Note: the PDK is modified. The flow below ran on IHP SG13G2 with a modified .lib file, in which the cells' delays, pin capacitances and power were randomly rescaled. The results are therefore not those of the original IHP SG13G2. The other PDK files (.lef, .gds, wire RC) are unchanged.

`config.mk`:
```
export PLATFORM = ihp-sg13g2
export DESIGN_NAME = ack_generator
export DESIGN_NICKNAME = d
export VERILOG_FILES = /design/src/rtl/types.sv /design/src/rtl/make_ack_comb.sv /design/src/rtl/ack_generator.sv
export SDC_FILE = /design/constraint.sdc
export NUM_CORES = 1
export LEC_CHECK = 0
export BUFFER_PORTS_ARGS = -buffer_cell sg13g2_buf_2
export CAP_MARGIN = 0
export CORE_MARGIN = 22
export CORE_UTILIZATION = 54
export DETAILED_ROUTE_END_ITERATION = 10
export LIB_FILES = /design/modified/sg13g2_stdcell_typ_1p20V_25C.lib
export MAX_ROUTING_LAYER = Metal4
export PLACE_DENSITY = 0.78
export SYNTH_ARGS = -nofsm -noshare
export SYNTH_HDL_FRONTEND = slang
export SYNTH_HIERARCHICAL = 1
export SYNTH_SLANG_ARGS = --single-unit
```
`constraint.sdc`:
```
create_clock -name clk -period 1.3 [get_ports clk]
set_input_delay 0.13 -clock clk [delete_from_list [all_inputs] [get_ports clk]]
set_output_delay 0.13 -clock clk [all_outputs]
set_load 0.1 [all_outputs]
```
`src/rtl/types.sv`:
```
// Shared flit definitions and checksum helpers for the receive/ACK path.
// The checksum is an XOR of all header+payload bytes, seeded so an all-zero flit is invalid.
package types;

  typedef logic [3:0] node_id_t;

  typedef enum logic [2:0] {
    FT_NOP  = 3'd0,
    FT_HEAD = 3'd1,
    FT_BODY = 3'd2,
    FT_TAIL = 3'd3,
    FT_ACK  = 3'd4
  } flittype_t;

  typedef struct packed {
    flittype_t  flittype;
    node_id_t   src_id;
    node_id_t   dst_id;
    logic [7:0] flit_id;
    logic [4:0] rsvd;
  } header_t;

  typedef struct packed {
    header_t     header;
    logic [15:0] payload;
    logic [7:0]  checksum;
  } flit_t;

  // Identity of a delivered flit, used to suppress repeated ACKs
  typedef struct packed {
    node_id_t   src_id;
    logic [7:0] flit_id;
  } ack_key_t;

  localparam logic [7:0] CSUM_SEED = 8'h5A;

  function automatic logic [7:0] calculate_checksum_comb(input flit_t f);
    logic [39:0] b;
    b = {f.header, f.payload};
    return b[39:32] ^ b[31:24] ^ b[23:16] ^ b[15:8] ^ b[7:0] ^ CSUM_SEED;
  endfunction

  function automatic logic checksum_ok(input flit_t f);
    return f.checksum == calculate_checksum_comb(f);
  endfunction

endpackage

```
`src/rtl/make_ack_comb.sv`:
```
// Turns an (already ACK-typed) received flit into its ACK: swaps src/dst and
// recomputes the checksum over the final header.
module make_ack_comb
  import types::*;
(
  input  flit_t flit_in,
  output flit_t ack_flit
);

  flit_t a;

  always_comb begin
    a               = flit_in;
    a.header.src_id = flit_in.header.dst_id;
    a.header.dst_id = flit_in.header.src_id;
    a.checksum      = calculate_checksum_comb(a);
    ack_flit        = a;
  end

endmodule

```
`src/rtl/ack_generator.sv`:
```
// Receive-side ACK stage: S1 capture/filter, ACK build, FWFT ACK FIFO.
// Optional ACK_DEDUP_EN suppresses an ACK repeating the last pushed (src_id, flit_id).
module ack_generator
  import types::*;
#(
  parameter int DEPTH      = 4,
  parameter int DROP_CNT_W = 8
) (
  input  logic                  clk,
  input  logic                  rst_n,
  input  node_id_t              this_node_id,
  input  logic                  flit_in_valid,
  input  flit_t                 flit_in,
  output logic                  flit_in_ready,
  output logic                  ack_out_valid,
  output flit_t                 ack_out,
  input  logic                  ack_out_ready,
  output logic [DROP_CNT_W-1:0] drop_count
);

  localparam int AW = $clog2(DEPTH);
  localparam int CW = AW + 1;
  localparam logic [CW-1:0] DEPTH_C = CW'(DEPTH);

  logic          s1_valid;
  flit_t         s1_flit;
  flit_t         s1_typed;
  flit_t         ack_flit;
  flit_t         mem [DEPTH];
  logic [AW-1:0] wr_ptr, rd_ptr;
  logic [CW-1:0] count, occ;
  logic          accept, type_ok, dst_ok, csum_ok, ackable, push, pop, drop_inc;

  assign accept = flit_in_valid & flit_in_ready;

  always_comb begin
    s1_typed                 = s1_flit;
    s1_typed.header.flittype = FT_ACK;
    type_ok = s1_flit.header.flittype inside {FT_HEAD, FT_BODY, FT_TAIL};
    dst_ok  = s1_flit.header.dst_id == this_node_id;
    csum_ok = checksum_ok(s1_flit);
    ackable = s1_valid & type_ok & dst_ok & csum_ok;
  end

  make_ack_comb u_make_ack (
    .flit_in  (s1_typed),
    .ack_flit (ack_flit)
  );

`ifdef ACK_DEDUP_EN
  logic     last_ack_valid;
  ack_key_t last_ack;
  logic     dup_hit;

  assign dup_hit  = last_ack_valid &&
                    (last_ack == ack_key_t'{s1_flit.header.src_id, s1_flit.header.flit_id});
  assign push     = ackable & ~dup_hit;
  assign drop_inc = s1_valid & (~csum_ok | (ackable & dup_hit));

  always_ff @(posedge clk) begin
    if (!rst_n) begin
      last_ack_valid <= 1'b0;
      last_ack       <= '0;
    end else if (push) begin
      last_ack_valid <= 1'b1;
      last_ack       <= ack_key_t'{s1_flit.header.src_id, s1_flit.header.flit_id};
    end
  end
`else
  assign push     = ackable;
  assign drop_inc = s1_valid & ~csum_ok;
`endif

  // Ready reserves a slot for whatever sits in S1, so a push never meets a full FIFO
  assign occ           = count + CW'(s1_valid);
  assign flit_in_ready = occ < DEPTH_C;
  assign ack_out_valid = count != '0;
  assign ack_out       = mem[rd_ptr];
  assign pop           = ack_out_valid & ack_out_ready;

  always_ff @(posedge clk) begin
    if (!rst_n) begin
      s1_valid   <= 1'b0;
      s1_flit    <= '0;
      wr_ptr     <= '0;
      rd_ptr     <= '0;
      count      <= '0;
      drop_count <= '0;
      for (int i = 0; i < DEPTH; i++) mem[i] <= '0;
    end else begin
      s1_valid <= accept;
      if (accept) s1_flit <= flit_in;
      if (push) begin
        mem[wr_ptr] <= ack_flit;
        wr_ptr      <= wr_ptr + 1'b1;
      end
      if (pop) rd_ptr <= rd_ptr + 1'b1;
      case ({push, pop})
        2'b10:   count <= count + 1'b1;
        2'b01:   count <= count - 1'b1;
        default: ;
      endcase
      if (drop_inc && !(&drop_count)) drop_count <= drop_count + 1'b1;
    end
  end

endmodule
```
`ihp-sg13g2_excerpts/config.mk`:
```
# Some lines of ihp-sg13g2/config.mk
# A value set with ?= is a default, which the design's own settings replace.
export DONT_USE_CELLS += \
sg13g2_lgcp_1 \
sg13g2_sighold \
sg13g2_slgcp_1 \
sg13g2_dfrbp_2
export CORE_MARGIN ?= 17.5
export PLACE_DENSITY ?= 0.65
export MIN_ROUTING_LAYER    ?= Metal2
export MAX_ROUTING_LAYER    ?= Metal5
```
`ihp-sg13g2_excerpts/tech.lef`:
```
# Some lines of ihp-sg13g2/lef/sg13g2_tech.lef
LAYER Metal2
  TYPE ROUTING ;
  DIRECTION VERTICAL ;
  PITCH 0.48 ;
  WIDTH 0.20 ;
END Metal2
LAYER Metal3
  TYPE ROUTING ;
  DIRECTION HORIZONTAL ;
  PITCH 0.42 ;
  WIDTH 0.20 ;
END Metal3
LAYER Metal4
  TYPE ROUTING ;
  DIRECTION VERTICAL ;
  PITCH 0.48 ;
  WIDTH 0.20 ;
END Metal4
LAYER Metal5
  TYPE ROUTING ;
  DIRECTION HORIZONTAL ;
  PITCH 0.42 ;
  WIDTH 0.20 ;
END Metal5
# Some lines of ihp-sg13g2/lef/sg13g2_stdcell.lef
SITE CoreSite
  CLASS CORE ;
  SIZE 0.48 BY 3.78 ;
END CoreSite
```
`ihp-sg13g2_excerpts/setRC.tcl`:
```
# Some lines of ihp-sg13g2/setRC.tcl
# kohm/um and pF/um, for estimates until the routed wires are extracted.
set_layer_rc -layer Metal2 -resistance 2.53519E-03 -capacitance 1.69121E-04
set_layer_rc -layer Metal3 -resistance 1.54329E-03 -capacitance 1.82832E-04
set_layer_rc -layer Metal4 -resistance 6.31424E-04 -capacitance 1.66454E-04
set_layer_rc -layer Metal5 -resistance 6.84051E-04 -capacitance 8.57431E-05
set_wire_rc -signal -resistance 2.07259E-03 -capacitance 1.73072E-04
set_wire_rc -clock -resistance 2.48603E-03 -capacitance 1.44812E-04
```
`ihp-sg13g2_excerpts/modified/cells.lib`:
```
/* Modified .lib (not the original IHP SG13G2 values) */
/* An excerpt, not the whole library; the values are the modified ones that the flow read. It holds,
   for a selection of cell families, the type with the most instances after synthesis of run 1. Some
   cells of the worst setup path after synthesis of run 1 are included. Delay tables are given for
   some arcs of that path, cut to the rows and columns near its slews and loads. Where several
   tables fit an arc's edges, the slowest sets its delay; tables that set no delay on this path are
   left out. The other tables are samples, cut to their first index points. Everything else is left
   out. */
/* /design/modified/sg13g2_stdcell_typ_1p20V_25C.lib (modified) */
library (sg13g2_stdcell_typ_1p20V_25C) {
  delay_model : table_lookup;
  capacitive_load_unit (1,pf);
  leakage_power_unit : "1pW";
  time_unit : "1ns";
  voltage_unit : "1V";
  nom_voltage : 1.2;
  power_lut_template (POWER_7x7ds1) {
    variable_1 : input_transition_time;
    variable_2 : total_output_net_capacitance;
  }
  lu_table_template (TIMING_DELAY_7x7ds1) {
    variable_1 : input_net_transition;
    variable_2 : total_output_net_capacitance;
  }
  power_lut_template (passive_POWER_7x1ds1) {
    variable_1 : input_transition_time;
  }
  cell (sg13g2_a21o_1) {
    area : 12.7008;
    cell_leakage_power : 329.256;
    pin (X) {
      direction : "output";
      function : "((A1*A2)+B1)";
      timing () {
        related_pin : "A1";
        timing_sense : positive_unate;
        timing_type : combinational;
        cell_rise (TIMING_DELAY_7x7ds1) {
          index_1 ("0.0186, 0.0966, 0.174");
          index_2 ("0.001, 0.0234, 0.039");
          values ( \
            "0.064615, 0.121168, 0.156378", \
            "0.0933144, 0.149967, 0.185161", \
            "0.113654, 0.171205, 0.206426" \
          );
        }
      }
      internal_power () {
        related_pin : "B1";
        rise_power (POWER_7x7ds1) {
          index_1 ("0.0186, 0.0966");
          index_2 ("0.001, 0.0234, 0.039");
          values ( \
            "0.0046059, 0.00491257, 0.00491363", \
            "0.00434352, 0.00460379, 0.00470261" \
          );
        }
      }
    }
    pin (A1) {
      direction : "input";
      capacitance : 0.0026904;
    }
    pin (A2) {
      direction : "input";
      capacitance : 0.00277927;
    }
    pin (B1) {
      direction : "input";
      capacitance : 0.00260531;
    }
  }
  cell (sg13g2_and2_1) {
    area : 9.072;
    cell_leakage_power : 206.415;
    pin (X) {
      direction : "output";
      function : "(A*B)";
      timing () {
        related_pin : "B";
        timing_sense : positive_unate;
        timing_type : combinational;
        cell_rise (TIMING_DELAY_7x7ds1) {
          index_1 ("0.0186, 0.0966");
          index_2 ("0.001, 0.0234");
          values ( \
            "0.0680298, 0.134119", \
            "0.0977107, 0.164557" \
          );
        }
      }
    }
    pin (A) {
      direction : "input";
      capacitance : 0.00287309;
    }
    pin (B) {
      direction : "input";
      capacitance : 0.00286582;
    }
  }
  cell (sg13g2_buf_1) {
    area : 7.2576;
    cell_leakage_power : 215.118;
    pin (X) {
      direction : "output";
      function : "A";
      timing () {
        related_pin : "A";
        timing_sense : positive_unate;
        timing_type : combinational;
        cell_rise (TIMING_DELAY_7x7ds1) {
          index_1 ("0.0186, 0.0966, 0.174");
          index_2 ("0.001, 0.0234, 0.039");
          values ( \
            "0.0482099, 0.111856, 0.154124", \
            "0.0804851, 0.144751, 0.187089", \
            "0.100674, 0.165656, 0.207913" \
          );
        }
      }
    }
    pin (A) {
      direction : "input";
      capacitance : 0.00199178;
    }
  }
  cell (sg13g2_buf_2) {
    area : 9.072;
    pin (X) {
      direction : "output";
      function : "A";
      timing () {
        related_pin : "A";
        timing_sense : positive_unate;
        timing_type : combinational;
        cell_fall (TIMING_DELAY_7x7ds1) {
          index_1 ("0.0186, 0.0966");
          index_2 ("0.001, 0.0468, 0.078");
          values ( \
            "0.0592163, 0.118891, 0.152975", \
            "0.0944088, 0.155345, 0.189511" \
          );
        }
      }
    }
    pin (A) {
      direction : "input";
      capacitance : 0.00230495;
    }
  }
  cell (sg13g2_dfrbpq_1) {
    area : 48.9888;
    cell_leakage_power : 592.199;
    pin (Q) {
      direction : "output";
      function : "IQ";
      timing () {
        related_pin : "CLK";
        timing_sense : non_unate;
        timing_type : rising_edge;
        cell_rise (TIMING_DELAY_7x7ds1) {
          index_1 ("0.0186, 0.0966, 0.174");
          index_2 ("0.001, 0.0234");
          values ( \
            "0.164128, 0.232634", \
            "0.203577, 0.272687", \
            "0.23053, 0.299513" \
          );
        }
      }
    }
    pin (CLK) {
      direction : "input";
      capacitance : 0.00293586;
      internal_power () {
        rise_power (passive_POWER_7x1ds1) {
          index_1 ("0.0186, 0.0966");
          values ( \
            "0.00574434, 0.00554346" \
          );
        }
      }
    }
    pin (D) {
      direction : "input";
      capacitance : 0.0015048;
    }
    pin (RESET_B) {
      direction : "input";
      capacitance : 0.00539186;
    }
    ff (IQ,IQN) {
      clear : "RESET_B'";
      clocked_on : "CLK";
      next_state : "D";
    }
  }
  cell (sg13g2_inv_1) {
    area : 5.4432;
    cell_leakage_power : 88.2045;
    pin (Y) {
      direction : "output";
      function : "!(A)";
      timing () {
        related_pin : "A";
        timing_sense : negative_unate;
        timing_type : combinational;
        cell_rise (TIMING_DELAY_7x7ds1) {
          index_1 ("0.0186, 0.0966, 0.174");
          index_2 ("0.001, 0.0234");
          values ( \
            "0.0137783, 0.0568809", \
            "0.0266884, 0.0853439", \
            "0.0331377, 0.10789" \
          );
        }
      }
    }
    pin (A) {
      direction : "input";
      capacitance : 0.00237998;
    }
  }
  cell (sg13g2_mux2_1) {
    area : 18.144;
    cell_leakage_power : 500.068;
    pin (X) {
      direction : "output";
      function : "(!S*A0)+(S*A1)";
      timing () {
        related_pin : "S";
        timing_sense : negative_unate;
        timing_type : combinational;
        when : "(A0 * !A1)";
        cell_rise (TIMING_DELAY_7x7ds1) {
          index_1 ("0.0186, 0.0966");
          index_2 ("0.001, 0.0234");
          values ( \
            "0.119029, 0.190348", \
            "0.153329, 0.224755" \
          );
        }
      }
    }
    pin (A0) {
      direction : "input";
      capacitance : 0.0025303;
    }
    pin (A1) {
      direction : "input";
      capacitance : 0.002625;
    }
    pin (S) {
      direction : "input";
      capacitance : 0.00459578;
    }
  }
  cell (sg13g2_nand2_1) {
    area : 7.2576;
    cell_leakage_power : 160.054;
    pin (Y) {
      direction : "output";
      function : "!(A*B)";
      internal_power () {
        related_pin : "B";
        rise_power (POWER_7x7ds1) {
          index_1 ("0.0186, 0.0966");
          index_2 ("0.001, 0.0234, 0.039");
          values ( \
            "0.0012468, 0.0013411, 0.00132532", \
            "0.00114929, 0.00125409, 0.00125741" \
          );
        }
      }
    }
    pin (A) {
      direction : "input";
      capacitance : 0.00245304;
    }
    pin (B) {
      direction : "input";
      capacitance : 0.0025314;
    }
  }
  cell (sg13g2_nand3_1) {
    area : 9.072;
    pin (Y) {
      direction : "output";
      function : "!(A*B*C)";
      timing () {
        related_pin : "A";
        timing_sense : negative_unate;
        timing_type : combinational;
        cell_fall (TIMING_DELAY_7x7ds1) {
          index_1 ("0.0186, 0.0966");
          index_2 ("0.001, 0.0234, 0.039");
          values ( \
            "0.0325079, 0.13338, 0.202246", \
            "0.0513712, 0.16064, 0.229899" \
          );
        }
      }
    }
    pin (A) {
      direction : "input";
      capacitance : 0.0024478;
    }
    pin (B) {
      direction : "input";
      capacitance : 0.00255807;
    }
    pin (C) {
      direction : "input";
      capacitance : 0.00253229;
    }
  }
  cell (sg13g2_nor3_1) {
    area : 9.072;
    cell_leakage_power : 189.217;
    pin (Y) {
      direction : "output";
      function : "!(A+B+C)";
      timing () {
        related_pin : "A";
        timing_sense : negative_unate;
        timing_type : combinational;
        cell_rise (TIMING_DELAY_7x7ds1) {
          index_1 ("0.0186, 0.0966, 0.174");
          index_2 ("0.001, 0.0234");
          values ( \
            "0.0498983, 0.179141", \
            "0.066521, 0.19694", \
            "0.0766162, 0.211044" \
          );
        }
      }
    }
    pin (A) {
      direction : "input";
      capacitance : 0.00322175;
    }
    pin (B) {
      direction : "input";
      capacitance : 0.00323382;
    }
    pin (C) {
      direction : "input";
      capacitance : 0.00310167;
    }
  }
  cell (sg13g2_o21ai_1) {
    area : 9.072;
    cell_leakage_power : 254.546;
    pin (Y) {
      direction : "output";
      function : "!((A1+A2)*B1)";
      timing () {
        related_pin : "A1";
        timing_sense : negative_unate;
        timing_type : combinational;
        cell_rise (TIMING_DELAY_7x7ds1) {
          index_1 ("0.0186, 0.0966");
          index_2 ("0.001, 0.0234, 0.039");
          values ( \
            "0.0701836, 0.234808, 0.347533", \
            "0.100116, 0.268834, 0.381856" \
          );
        }
      }
    }
    pin (A1) {
      direction : "input";
      capacitance : 0.00296696;
    }
    pin (A2) {
      direction : "input";
      capacitance : 0.00293973;
    }
    pin (B1) {
      direction : "input";
      capacitance : 0.00282447;
    }
  }
  cell (sg13g2_or2_1) {
    area : 9.072;
    cell_leakage_power : 194.173;
    pin (X) {
      direction : "output";
      function : "(A+B)";
      timing () {
        related_pin : "A";
        timing_sense : positive_unate;
        timing_type : combinational;
        cell_rise (TIMING_DELAY_7x7ds1) {
          index_1 ("0.0186, 0.0966");
          index_2 ("0.001, 0.0234, 0.039");
          values ( \
            "0.0563667, 0.122341, 0.165774", \
            "0.0935304, 0.160028, 0.203514" \
          );
        }
      }
    }
    pin (A) {
      direction : "input";
      capacitance : 0.00224656;
    }
    pin (B) {
      direction : "input";
      capacitance : 0.00209038;
    }
  }
  cell (sg13g2_tiehi) {
    area : 7.2576;
    cell_leakage_power : 56.9048;
    pin (L_HI) {
      direction : "output";
      function : "1";
    }
  }
  cell (sg13g2_xnor2_1) {
    area : 14.5152;
    cell_leakage_power : 210.348;
    pin (Y) {
      direction : "output";
      function : "!(A^B)";
      timing () {
        related_pin : "B";
        timing_sense : non_unate;
        timing_type : combinational;
        cell_rise (TIMING_DELAY_7x7ds1) {
          index_1 ("0.0186, 0.0966");
          index_2 ("0.0648, 0.108, 0.18");
          values ( \
            "0.272257, 0.433812, 0.70289", \
            "0.295931, 0.457802, 0.726869" \
          );
        }
      }
    }
    pin (A) {
      direction : "input";
      capacitance : 0.00466609;
    }
    pin (B) {
      direction : "input";
      capacitance : 0.0042233;
    }
  }
}
```
(results with the modified .lib)
# Word level (Yosys, flattened, before mapping)
# Memories as Yosys holds them, arrays and structs flattened. A register that Yosys moved wholly into a read port is not among the register bits.
# Cells that the tools add are included.
[op_classes]
div_mod_pow = 0
reduce_logical = 7
addsub = 6
n_mux = 10
order_cmp = 1
bitwise_logic = 17
shift = 0
n_mul = 0
n_eq_ne = 7
[ops]
columns = ["cell", "n"]
rows = [
  ["$xor 8x8->8", 8],
  ["$mux 46", 1],
  ["$reduce_or 46->1", 1],
  ["$add 8x1->8 const B", 1],
  ["$eq 8x8->1", 1],
  ["$not 4->4", 2],
  ["$reduce_and 8->1", 1],
  ["$and 1x1->1", 6],
  ["$eq 3x2->1 const B", 2],
  ["$mux 2", 3],
  ["$pmux 3 s2", 1],
  ["$reduce_bool 3->1", 2],
  ["$mux 1", 5],
  ["$add 2x1->2 const B", 2],
  ["$eq 4x4->1", 1],
  ["$add 3x1->3", 1],
  ["$add 3x1->3 const B", 1],
  ["$eq 3x1->1 const B", 1],
  ["$lt 3x3->1 const B", 1],
  ["$sub 3x1->3 const B", 1],
  ["$eq 2x1->1 const B", 1],
  ["$eq 2x2->1 const B", 1],
  ["$reduce_bool 2->1", 1],
  ["$logic_and 1x1->1", 1],
  ["2 further kinds", 2],
]
[word_totals]
reg_bits = 64
wordCells = 61
ram_bits = 184
mem_count = 1
output_inout_bits = 58
in_bits = 56
latch_bits = 0
romBits = 0
[mem_list]
columns = ["memory", "words", "width", "read_ports", "rd_clocked_by_memory_dff", "wr", "line", "rtl"]
rows = [
  ["mem", 4, 46, 1, 1, 4, "ack_generator.sv:29", "flit_t mem [DEPTH];"],
]

# Logic depth before layout (Yosys ltp)
# Gate-level depths: netlist of run 1.
[logic_depth]
ltp_word = 12
depth_mapped = 11
depth_no_buf = 7

# By module
# The synthesis of run 1 kept the hierarchy.
[modules_own_cells]
columns = ["module", "cells_per_inst", "area_each_um2", "instances"]
rows = [
  ["ack_generator", 1175, 23113.6, 1],
  ["make_ack_comb", 72, 754.8, 1],
]

# Least setup slack after synthesis of run 1
# Ideal clock, no wire load.
[synth_path]
path_type = "flip-flop to flip-flop"
from = "register count[0]"
to = "register s1_flit[9] (netlist name)"
n_path_buf = 4
path_stages_with_launch = 10
period_less_slack_ns = 1.536
setup_slack_ns = -0.236
setup_ns = 0.123
t_arrival_ns = 1.414
cell_sequence = "dfrbpq_1 > buf_1 > nand3_1 > xnor2_1 > nand2_1 > buf_1 > buf_2 > buf_2 > mux2_1 > and2_1"
[synth_via]
elab_chain_cells = 3
[synth_rtl]
columns = ["item", "line", "rtl"]
rows = [
  ["start: declaration", "ack_generator.sv:31", "logic [CW-1:0] count, occ;"],
  ["start signal: assignment", "ack_generator.sv:99", "2'b10: count <= count + 1'b1;"],
  ["start signal: assignment", "ack_generator.sv:100", "2'b01: count <= count - 1'b1;"],
  ["$add 3x1->3", "ack_generator.sv:75", "assign occ = count + CW'(s1_valid);"],
  ["$lt 3x3->1", "ack_generator.sv:76", "assign flit_in_ready = occ < DEPTH_C;"],
  ["named net flit_in_ready", "ack_generator.sv:14", "output logic flit_in_ready,"],
  ["$and 1x1->1", "ack_generator.sv:34", "assign accept = flit_in_valid & flit_in_ready;"],
  ["end signal: assignment", "ack_generator.sv:92", "if (accept) s1_flit <= flit_in;"],
  ["end: declaration", "ack_generator.sv:26", "flit_t s1_flit;"],
]
# The timed path passes the listed nets, and every way through them passes these cells.
# A chain may end at the register's enable or synchronous reset.

# The excerpt's cells in the synthesized netlist of run 1
[synth_cells_by_type]
columns = ["cell", "n", "area_um2"]
rows = [
  ["dfrbpq_1", 258, 12639.1],
  ["nand2_1", 200, 1451.5],
  ["a21o_1", 101, 1282.8],
  ["and2_1", 101, 916.3],
  ["o21ai_1", 100, 907.2],
  ["buf_1", 99, 718.5],
  ["xnor2_1", 72, 1045.1],
  ["inv_1", 63, 342.9],
  ["mux2_1", 50, 907.2],
  ["nor3_1", 48, 435.5],
  ["buf_2", 12, 108.9],
  ["nand3_1", 12, 108.9],
  ["or2_1", 1, 9.1],
  ["tiehi", 1, 7.3],
  ["types not in the excerpt (17)", 129, 2988.3],
  ["all cells", 1247, 23868.4],
]

# Slew, load and delay along the worst setup path after synthesis of run 1
# Ideal clock, no wire load.
[synth_path_start]
path_type = "flip-flop to flip-flop"
launch_clk_at_ns = 0.0000
[synth_arcs]
columns = ["cell", "arc", "edges", "input_transition_ns", "fanout", "output_load_pF", "arc_delay_ns", "out_arrival_ns"]
rows = [
  ["dfrbpq_1", "CLK->Q", "rise->rise", 0.0000, 1, 0.0020, 0.1578, 0.1578],
  ["buf_1", "A->X", "rise->rise", 0.0221, 7, 0.0199, 0.1033, 0.2611],
  ["nand3_1", "A->Y", "rise->fall", 0.0870, 1, 0.0042, 0.0645, 0.3256],
  ["xnor2_1", "B->Y", "fall->rise", 0.0521, 2, 0.1026, 0.4240, 0.7497],
  ["nand2_1", "B->Y", "rise->fall", 0.5572, 1, 0.0020, 0.0878, 0.8374],
  ["buf_1", "A->X", "fall->fall", 0.0637, 4, 0.0082, 0.0869, 0.9244],
  ["buf_2", "A->X", "fall->fall", 0.0354, 10, 0.0432, 0.1221, 1.0464],
  ["buf_2", "A->X", "fall->fall", 0.0747, 10, 0.0440, 0.1414, 1.1879],
  ["mux2_1", "S->X", "fall->rise", 0.0761, 1, 0.0029, 0.1505, 1.3383],
  ["and2_1", "B->X", "rise->rise", 0.0346, 1, 0.0015, 0.0756, 1.4139],
]
[synth_capture]
t_arrival_ns = 1.4139
required_ns = 1.1774
setup_slack_ns = -0.2365

(results with the modified .lib)
==> key figures, run 1 <==
Clocking
  • Clock slew seen by the registers of the worst setup and hold paths: 20 ps
  • Clk buf depth: 3
  • Root Buffer: buf_8
  • TritonCTS clock tree: built
  • H-tree Lvls: 3
  • Cts hold-fix bufs: 0
  • Total CTS buffers: 42
  • Num Clock Sinks: 258
  • Later-pin clock latency in the skew report: 290 ps

Pwr
  • P_leak: 1340 nW
  • Power, Total: 13.3 mW
  • Maximum vdd drop: 0.00890 V
  • PwrDens: 406 nW/um^2

Detailed routing
  • Vias: 10775
  • DR vias/cell: 6.13
  • Post-route DRC: 0
  • Pre-Repair DR Iteration Count: 5
  • Post-route ant nets: 0
  • Routed wire length: 57900 um
  • Routed length per instance: 32.9 um
  • Initial drt markers: 793

Run
  • Max Cap Viol: 0

Timing
  • Hold Violations, Final: 0
  • Period Utilization, post-route: 110%
  • Fmax: 0.699 GHz
  • Total negative slack: -13720 ps
  • Max-fanout violation count: 0
  • Worst clock skew: 6.95 ps
  • Final count of negative-setup-slack endpoints: 193
  • Post-layout min period: 1430 ps
  • Max-slew violation total from the final report: 0
  • Slew margin rel.: 89.5%
  • RSZ-0062 raised after global routing: true
  • Worst Setup Slack, final: -130 ps
  • Slew of the pin with the lowest slew margin: 264 ps

Setup path
  • Crit-path max FO: 8
  • Worst-path cell chain: xor2_1, xnor2_1, xnor2_1, nand4_1, buf_8, nor4_2, buf_8, buf_16, and2_1, a21o_1
  • Reg-to-Reg Start: s1_flit[33]
  • Largest delay share family, worst path: simple AND/OR/NAND/NOR gates
  • Critical path class: reg -> reg
  • Critical Path Source Type: flip-flop
  • Crit path from: s1_flit[33]
  • Critical path buffer and inverter count: 3
  • CP required: 1460 ps
  • Arrival time worst endpoint: 1590 ps
  • CP max stage delay: 200 ps
  • Critical Path End Type: flip-flop
  • Worst path slowest cell: dfrbpq_2

Floorplanning
  • Die area: 64600 um^2
  • Tapcell Cnt: 0
  • # rows: 55
  • Starting Density: 54.7%
  • Die Width: 254 um
  • Core Region: 43600 um^2
  • I/O pin count: 114
  • Die Ht: 254 um

Logic synthesis
  • Sequential share of the synthesized area: 53.0%
  • Yosys top cell by area: dfrbpq_1
  • Area contributors post-synth: dfrbpq_1, mux4_1, nand2_1, a21o_1, xnor2_1
  • Synth Register Bits: 258
  • Post-synthesis cell area: 23900 um^2
  • Mean Syn Cell Area: 19.1 um^2
  • Share of the synthesized area in the top cell type: 53.0%
  • Cells after Synth: 1247
  • Yosys warning count: 4
  • Most used DFF post-synth: dfrbpq_1
  • Netlist cell types: 31
  • Commonest cells in the netlist: dfrbpq_1, nand2_1, a21o_1, and2_1, o21ai_1
  • Most common cell in the synthesized netlist: dfrbpq_1

Placed design
  • Placer Congestion: 0.662
  • Port Buffer Count: 113
  • DP HPWL: 39500 um

Global route
  • Global-route wire length before repair: 81000 um
  • GRT Overall Usage: 15.1%
  • Number of global-route vias before repair: 10575
  • Largest net degree at the start of global routing: 9
  • Total grt overflow: 0
  • Initial antenna violation count: 0

Finish
  • Share of layout cells above drive strength 1: 19.8%
  • Antenna diode count: 0
  • Area Overhead vs Synth: 36.7%
  • Layout Nets: 1808

Outcome
  • Failing checks: setup timing
  • Status: finished, violations left

Worst hold path
  • HP Class: in -> reg
  • HP Start: ack_out_ready
[worst paths after layout]
path | to | slack [ps] | cells past startpoint
hold / removal | count[2] | 70 | 4
setup reg to reg | mem[1][43] | -130 | 10
hold reg to reg | mem[2][36] | 290 | 2
setup / recovery | mem[1][43] | -130 | 10
[layer usage]
layer   vias to the layer above  track usage [%]  part of all wire (%)  routed length, um
Metal1                     5178                -                     -                  -
Metal2                     5077             28.3                    53              30600
Metal5                        -                -                     0                  0
Metal3                      520             16.2                    41              23500
Metal4                        0            0.404                   6.7               3850
[cell usage in the layout (no fill, tap or decap), types with 8 or more instances in the layout]
| master | instances |
|---|---|
| a21oi_1 | 9 |
| buf_1 | 105 |
| tiehi | 260 |
| nand2_2 | 12 |
| mux4_1 | 48 |
| buf_4 | 13 |
| xor2_1 | 11 |
| xnor2_1 | 72 |
| nor3_1 | 8 |
| and2_1 | 101 |
| o21ai_1 | 100 |
| a21o_1 | 101 |
| inv_1 | 63 |
| dfrbpq_1 | 247 |
| nor3_2 | 41 |
| nand3_1 | 12 |
| nand2_1 | 188 |
| buf_16 | 83 |
| nor2_1 | 11 |
| mux2_1 | 50 |
| buf_8 | 97 |
| buf_2 | 84 |
| dfrbpq_2 | 11 |
[cell families (layout without fill, tap and decap cells)]
kind of cell / Yosys count / in the layout / share of synthesized area, %
compound gates: 213 / 213 / 9.68
xor+xnor: 83 / 83 / 5.05
buf+inv: 197 / 446 / 6.96
flops: 258 / 258 / 53.0
mux: 98 / 98 / 11.5
other cells: 2 / 264 / 0.0608
simple gates: 396 / 396 / 13.8
[through the flow]
step	setup slack [ps]	util, %	instances	hold slack, ps	area [um^2]
4_1_cts	-64.2	72.8	1745	50.5	31800
3_5_place_dp	-167	65.5	1681	283	28600
2_1_floorplan	-141	-	1509	268	25900
3_3_place_gp	-97.1	65.5	1681	279	28600
5_1_grt	-191	74.8	1758	48.5	32600
6_report	-130	74.8	1758	70.0	32600
[tightest hold or removal path, stage by stage]
cell	delay (ps)
buf_2	60
a21oi_1	50
nand2b_1	30
a221oi_1	50
[cell type report]
cell class | count | area, um^2
inverter | 63 | 343
timing repair buffer | 333 | 5740
multi-input combinational | 790 | 9920
clock inverter | 1 | 18.1
clock buffer | 49 | 2030
fill | 1603 | 11000
sequential | 258 | 12700
tie | 264 | 1920
[sequential cells by signal (all words and copies together) (netlist names), named ones only]
register / count
mem: 192
s1_flit: 48
drop_count: 8
count: 3
rd_ptr: 2
wr_ptr: 2
s1_valid: 1
[power breakdown]
group | switching (mW) | internal [mW]
registers | 0.0779 | 5.69
clock network | 2.47 | 2.54
logic | 1.14 | 1.33
[what timing repair did]
action,4_1_cts,5_1_grt
pin swaps,76,30
resized for setup,96,73
endpoints found under the setup margin,216,232
setup buffers,14,14
endpoints found under the hold margin,0,0
Note: power is estimated with default switching activity, not from simulation.
==> run 2, diff against run 1 <==
--- a/config.mk
+++ b/config.mk
@@ -7,12 +7,14 @@
 export LEC_CHECK = 0
 export BUFFER_PORTS_ARGS = -buffer_cell sg13g2_buf_2
 export CAP_MARGIN = 0
+export CORE_ASPECT_RATIO = 0.9
 export CORE_MARGIN = 22
 export CORE_UTILIZATION = 54
 export DETAILED_ROUTE_END_ITERATION = 10
 export LIB_FILES = /design/modified/sg13g2_stdcell_typ_1p20V_25C.lib
 export MAX_ROUTING_LAYER = Metal4
-export PLACE_DENSITY = 0.78
+export PLACE_DENSITY = 0.75
+export SKIP_LAST_GASP = 1
 export SYNTH_ARGS = -nofsm -noshare
 export SYNTH_HDL_FRONTEND = slang
 export SYNTH_HIERARCHICAL = 1
(results with the modified .lib)
==> key figures, run 2 (synthesis results as in run 1) <==
Detailed routing
  • Post-route DRC: 0 (unchanged)
  • Routed wire length: 55500 um (was 57900 um)
  • Metal2 wire length: 28600 um (was 30600 um)
  • Pre-Repair DR Iteration Count: 5 (unchanged)
  • Vias: 10544 (was 10775)
  • Initial drt markers: 686 (was 793)
  • Routed length per instance: 30.9 um (was 32.9 um)
  • Routed wl Metal4: 2930 um (was 3850 um)
  • Metal3 wire length: 24000 um (was 23500 um)
  • DR vias/cell: 5.87 (was 6.13)
  • Post-route ant nets: 0 (unchanged)

Clocking
  • Total CTS buffers: 42 (unchanged)
  • Clk buf depth: 3 (unchanged)
  • TritonCTS clock tree: built (unchanged)
  • Num Clock Sinks: 258 (unchanged)
  • Root Buffer: buf_8 (unchanged)
  • H-tree Lvls: 3 (unchanged)
  • Clock slew seen by the registers of the worst setup and hold paths: 30 ps (was 20 ps)
  • Cts hold-fix bufs: 0 (unchanged)
  • Later-pin clock latency in the skew report: 290 ps (about the same)

Global route
  • Number of global-route vias before repair: 10852 (was 10575)
  • Total grt overflow: 0 (unchanged)
  • Initial antenna violation count: 0 (unchanged)
  • GRT Overall Usage: 15.4% (was 15.1%)
  • Global-route wire length before repair: 81800 um (was 81000 um)
  • Largest net degree at the start of global routing: 9 (unchanged)

Finish
  • Area Overhead vs Synth: 35.5% (was 36.7%)
  • Fillers: 1690 (was 1603)
  • Commonest non-fill, non-tap cells in the layout: tiehi, dfrbpq_1, nand2_1 (unchanged)
  • Antenna diode count: 0 (unchanged)
  • Layout Nets: 1847 (was 1808)
  • Top Registers: mem (192), s1_flit (48), drop_count (8) (unchanged)
  • Max FFs per register: 192 (unchanged)
  • Top reg by flops: mem (unchanged)
  • Share of layout cells above drive strength 1: 17.2% (was 19.8%)
  • Commonest non-fill, non-tap cell in the layout: tiehi (unchanged)
  • Post-layout util: 74.4% (was 74.8%)

Placed design
  • Port Buffer Count: 113 (unchanged)
  • Placer Congestion: 0.678 (was 0.662)
  • DP HPWL: 40300 um (was 39500 um)

Setup path
  • Arrival time worst endpoint: 1610 ps (was 1590 ps)
  • Crit-path max FO: 8 (unchanged)
  • R2R Setup Slk: -170 ps (was -130 ps)
  • Reg-to-Reg Start: s1_flit[27] (was s1_flit[33])
  • Critical Path Source Type: flip-flop (unchanged)
  • R2r endpoint: mem[2][39] (was mem[1][43])
  • CP required: 1440 ps (was 1460 ps)
  • Cells on worst reg2reg path: 10 (unchanged)
  • Critical path class: reg -> reg (unchanged)
  • Critical Path End Type: flip-flop (unchanged)

Timing
  • RSZ-0062 raised after global routing: true (unchanged)
  • Hold Violations, Final: 0 (unchanged)
  • Worst clock skew: 7.16 ps (was 6.95 ps)
  • Worst Setup Slack, final: -168 ps (was -130 ps)
  • Period Utilization, post-route: 113% (was 110%)
  • Slew margin rel.: 88.3% (was 89.5%)
  • Slew of the pin with the lowest slew margin: 294 ps (was 264 ps)
  • Max-slew violation total from the final report: 0 (unchanged)
  • Final count of negative-setup-slack endpoints: 198 (was 193)
  • Max-fanout violation count: 0 (unchanged)
  • Fmax: 0.681 GHz (was 0.699 GHz)
  • Hold WS: 65.6 ps (was 70.0 ps)
  • Post-layout min period: 1470 ps (was 1430 ps)

Pwr
  • PwrDens: 413 nW/um^2 (was 406 nW/um^2)
  • Power, Total: 13.4 mW (was 13.3 mW)
  • P_leak: 1320 nW (was 1340 nW)
  • Maximum vdd drop: 0.00502 V (was 0.00890 V)

Floorplanning
  • Starting Density: 54.9% (was 54.7%)
  • Die Width: 266 um (was 254 um)
  • I/O pin count: 114 (unchanged)
  • Die area: 64700 um^2 (was 64600 um^2)
  • Die Ht: 243 um (was 254 um)
  • Core Region: 43500 um^2 (was 43600 um^2)
  • Tapcell Cnt: 0 (unchanged)
  • # rows: 52 (was 55)

Worst hold path
  • HP Start: ack_out_ready (unchanged)
  • HP Class: in -> reg (unchanged)
  • WHS Endpoint: count[2] (unchanged)
  • Hold Crit Depth: 4 (unchanged)

Outcome
  • Failing checks: setup timing (unchanged)
  • Status: finished, violations left (unchanged)

Run
  • Max Cap Viol: 0 (unchanged)
[run 2: worst max-delay path, stage by stage (launching register included)]
cell and delay [ps]:
dfrbpq_2 200, xnor2_1 70, xnor2_1 90, xnor2_1 100
nand4_1 130, buf_2 130, nor3_2 90, and4_2 250
buf_8 110, buf_16 70, o21ai_1 90
[run 2: where the power goes]
| part | total, mW | switching, mW | internal [mW] |
|---|---|---|---|
| clock network | 4.96 | 2.42 | 2.54 |
| logic | 2.63 | 1.18 | 1.44 |
| registers | 5.76 | 0.0721 | 5.69 |
[run 2: repair_timing]
action / CTS / global route
cloned: 0 / 0
endpoints found under the setup margin: 227 / 238
setup buffers: 19 / 28
pin swaps: 126 / 48
resized for setup: 93 / 44
[run 2: worst max-delay path by stage]
stage	slack, ps	cells past startpoint	startpoint	end
finish	-170	10	s1_flit[27]	mem[2][39]
global route	-260	10	s1_flit[22]	mem[2][39]
CTS	-70	10	s1_flit[37]	mem[0][43]
detailed placement	-270	11	s1_flit[11]	mem[2][0]
global placement	-110	8	s1_flit[11]	mem[0][25]
floorplan	-140	4	flip-flop	ack_out[27]
[run 2: per-stage QoR]
step	worst slack [ps]	setup TNS, ps	std cells	area (um^2)
CTS	-74.1	-8360	1779	31900
finish	-168	-18820	1797	32300
detailed placement	-266	-15200	1712	28600
floorplan	-141	-5820	1509	25900
global route	-255	-36740	1797	32300
global placement	-109	-13110	1710	28600
[run 2: area by class of cell]
| type | instances | area (um^2) | share of cell area [%] |
|---|---|---|---|
| clock buffers | 49 | 2030 | 6.27 |
| flip-flops and latches | 258 | 12700 | 39.1 |
| clock inverters | 1 | 18.1 | 0.0561 |
| repair buffers | 372 | 5780 | 17.9 |
| multi-input cells | 790 | 9610 | 29.7 |
| inverters | 63 | 343 | 1.06 |
| tie cells | 264 | 1920 | 5.92 |
[run 2: layer usage]
layer   vias to the layer above  part of all wire [%]  GRT usage [%]
Metal3                      403                    43           17.3
Metal1                     5250                     -              -
Metal2                     4891                    52           27.6
Metal5                        -                     0              -
Metal4                        0                   5.3          0.604
==> run 3, diff against run 2 <==
--- a/config.mk
+++ b/config.mk
@@ -5,15 +5,15 @@
 export SDC_FILE = /design/constraint.sdc
 export NUM_CORES = 1
 export LEC_CHECK = 0
-export BUFFER_PORTS_ARGS = -buffer_cell sg13g2_buf_2
 export CAP_MARGIN = 0
-export CORE_ASPECT_RATIO = 0.9
+export CORE_ASPECT_RATIO = 1.4
 export CORE_MARGIN = 22
-export CORE_UTILIZATION = 54
+export CORE_UTILIZATION = 50
 export DETAILED_ROUTE_END_ITERATION = 10
+export DONT_BUFFER_PORTS = 1
 export LIB_FILES = /design/modified/sg13g2_stdcell_typ_1p20V_25C.lib
 export MAX_ROUTING_LAYER = Metal4
-export PLACE_DENSITY = 0.75
+export PLACE_DENSITY = 0.67
 export SKIP_LAST_GASP = 1
 export SYNTH_ARGS = -nofsm -noshare
 export SYNTH_HDL_FRONTEND = slang
(results with the modified .lib)
==> key figures, run 3 (synthesis results as in run 1) <==
Timing
  • Worst Setup Slack, final: -123 ps (was -168 ps)
  • Max-slew violation total from the final report: 0 (unchanged)
  • Slew of the pin with the lowest slew margin: 469 ps (was 294 ps)
  • Total negative slack: -17000 ps (was -18820 ps)
  • Max-fanout violation count: 0 (unchanged)
  • RSZ-0062 raised after global routing: true (unchanged)
  • Hold Violations, Final: 23 (was 0)
  • Post-layout min period: 1420 ps (was 1470 ps)
  • Worst clock skew: 9.14 ps (was 7.16 ps)
  • Fmax: 0.703 GHz (was 0.681 GHz)
  • Period Utilization, post-route: 109% (was 113%)
  • Final count of negative-setup-slack endpoints: 195 (was 198)
  • Hold WS: -27.5 ps (was 65.6 ps)
  • Slew margin rel.: 81.3% (was 88.3%)

Pwr
  • PwrDens: 415 nW/um^2 (was 413 nW/um^2)
  • Maximum vdd drop: 0.0158 V (was 0.00502 V)
  • P_leak: 1560 nW (was 1320 nW)
  • Power, Total: 13.2 mW (was 13.4 mW)

Setup path
  • Crit-path max FO: 6 (was 8)
  • CP required: 1460 ps (was 1440 ps)
  • R2R Setup Slk: -120 ps (was -170 ps)
  • Critical Path End Type: flip-flop (unchanged)
  • Critical Path Source Type: flip-flop (unchanged)
  • Arrival time worst endpoint: 1580 ps (was 1610 ps)
  • Critical path class: reg -> reg (unchanged)

Clocking
  • Total CTS buffers: 42 (unchanged)
  • Root Buffer: buf_8 (unchanged)
  • TritonCTS clock tree: built (unchanged)
  • Later-pin clock latency in the skew report: 290 ps (about the same)
  • Clock slew seen by the registers of the worst setup and hold paths: 30 ps (about the same)
  • H-tree Lvls: 3 (unchanged)
  • Num Clock Sinks: 258 (unchanged)
  • Clk buf depth: 3 (unchanged)

Worst hold path
  • HP Class: in -> reg (unchanged)

Placed design
  • Placer Congestion: 0.651 (was 0.678)
  • Setup WS pre-CTS: -209 ps (was -266 ps)
  • Placed cell areas: 28000 um^2 (was 28600 um^2)
  • Port Buffer Count: 0 (was 113)
  • DP HPWL: 39100 um (was 40300 um)

Detailed routing
  • Routed length per instance: 31.4 um (was 30.9 um)
  • DR vias/cell: 5.73 (was 5.87)
  • Pre-Repair DR Iteration Count: 4 (was 5)
  • Initial drt markers: 482 (was 686)
  • Vias: 9695 (was 10544)
  • Post-route DRC: 0 (unchanged)
  • Routed wire length: 53100 um (was 55500 um)
  • Post-route ant nets: 0 (unchanged)

Floorplanning
  • Die Ht: 303 um (was 243 um)
  • Tapcell Cnt: 0 (unchanged)
  • Die area: 69200 um^2 (was 64700 um^2)
  • I/O pin count: 114 (unchanged)
  • # rows: 68 (was 52)
  • Die Width: 229 um (was 266 um)
  • Starting Density: 50.4% (was 54.9%)
  • Core Region: 47400 um^2 (was 43500 um^2)

Global route
  • Total grt overflow: 0 (unchanged)
  • Number of global-route vias before repair: 10274 (was 10852)
  • Largest net degree at the start of global routing: 160 (was 9)
  • GRT Overall Usage: 13.8% (was 15.4%)
  • Global-route wire length before repair: 78100 um (was 81800 um)
  • Initial antenna violation count: 0 (unchanged)

Finish
  • Max FFs per register: 192 (unchanged)
  • Top reg by flops: mem (unchanged)
  • Commonest non-fill, non-tap cell in the layout: tiehi (unchanged)
  • Area Overhead vs Synth: 33.3% (was 35.5%)
  • Top Registers: mem (192), s1_flit (48), drop_count (8) (unchanged)
  • Share of layout cells above drive strength 1: 15.8% (was 17.2%)
  • Antenna diode count: 0 (unchanged)
  • Design area: 31800 um^2 (was 32300 um^2)
  • Commonest non-fill, non-tap cells in the layout: tiehi, dfrbpq_1, nand2_1 (unchanged)
  • Post-layout util: 67.2% (was 74.4%)
  • Layout Nets: 1742 (was 1847)

Outcome
  • Status: finished, violations left (unchanged)
  • Failing checks: hold timing, setup timing (was setup timing)

Run
  • Max Cap Viol: 0 (unchanged)
==> run 3: cell types whose count changed in the layout (fill, tap and decap cells not counted), moves of 5 or more <==
cell / previous run / this run
buf_16: 67 / 75
buf_1: 137 / 87
nor3_2: 1 / 13
nor3_1: 48 / 36
buf_8: 120 / 113
buf_2: 86 / 24
buf_4: 11 / 16
==> run 3: final timing paths <==
kind	start	endpoint	cells after the start
max	s1_flit[22]	mem[1][39]	11
max reg2reg	s1_flit[22]	mem[1][39]	11
min	rst_n	mem[2][42]	2
min reg2reg	mem[2][42]	mem[2][42]	2
==> run 3: timing repair <==
item / in CTS / in global routing
resized for setup: 89 / 68
setup endpoints to repair: 242 / 261
hold buffers: 1 / 0
endpoints found under the hold margin: 1 / 0
setup buffers: 17 / 15
pin swaps: 90 / 34
==> run 3: final cells by class <==
| class | instances | area [um^2] |
|---|---|---|
| Clock buffer | 49 | 2030 |
| Clock inverter | 1 | 18.1 |
| Fill cell | 2119 | 15600 |
| Inverter | 63 | 343 |
| Multi-Input combinational cell | 790 | 9730 |
| Sequential cell | 258 | 12700 |
| Tie cell | 264 | 1920 |
| Timing Repair Buffer | 267 | 5140 |
==> run 3: worst max-delay path, cell delays in order (launching register included) <==
cell	delay [ps]
dfrbpq_1	200
xnor2_1	90
xnor2_1	80
xnor2_1	70
nand4_1	130
buf_1	110
nor3_2	110
buf_2	100
a21oi_2	90
buf_8	130
buf_16	80
a21o_1	90
==> run 3: power breakdown <==
| group | internal, mW | switching [mW] |
|---|---|---|
| clock | 2.54 | 2.44 |
| combinational | 1.38 | 1.08 |
| sequential | 5.69 | 0.0686 |
| total | 9.61 | 3.59 |
==> run 3: per-layer routing <==
layer | wire length (um) | vias up | global-route usage, % | share of wire (%)
Metal1 | - | 5033 | - | -
Metal2 | 30200 | 4462 | 26.4 | 57
Metal3 | 21100 | 200 | 14.3 | 40
Metal4 | 1780 | 0 | 0.624 | 3.3
Metal5 | 0 | - | - | 0
==> run 3: stage by stage <==
| step | std cells | hold slack (ps) |
|---|---|---|
| after CTS | 1686 | 5.65 |
| final | 1692 | -27.5 |
| after global routing | 1692 | -0.531 |
| after global placement | 1620 | 279 |
| after detailed placement | 1620 | 283 |
| after floorplan | 1509 | 268 |
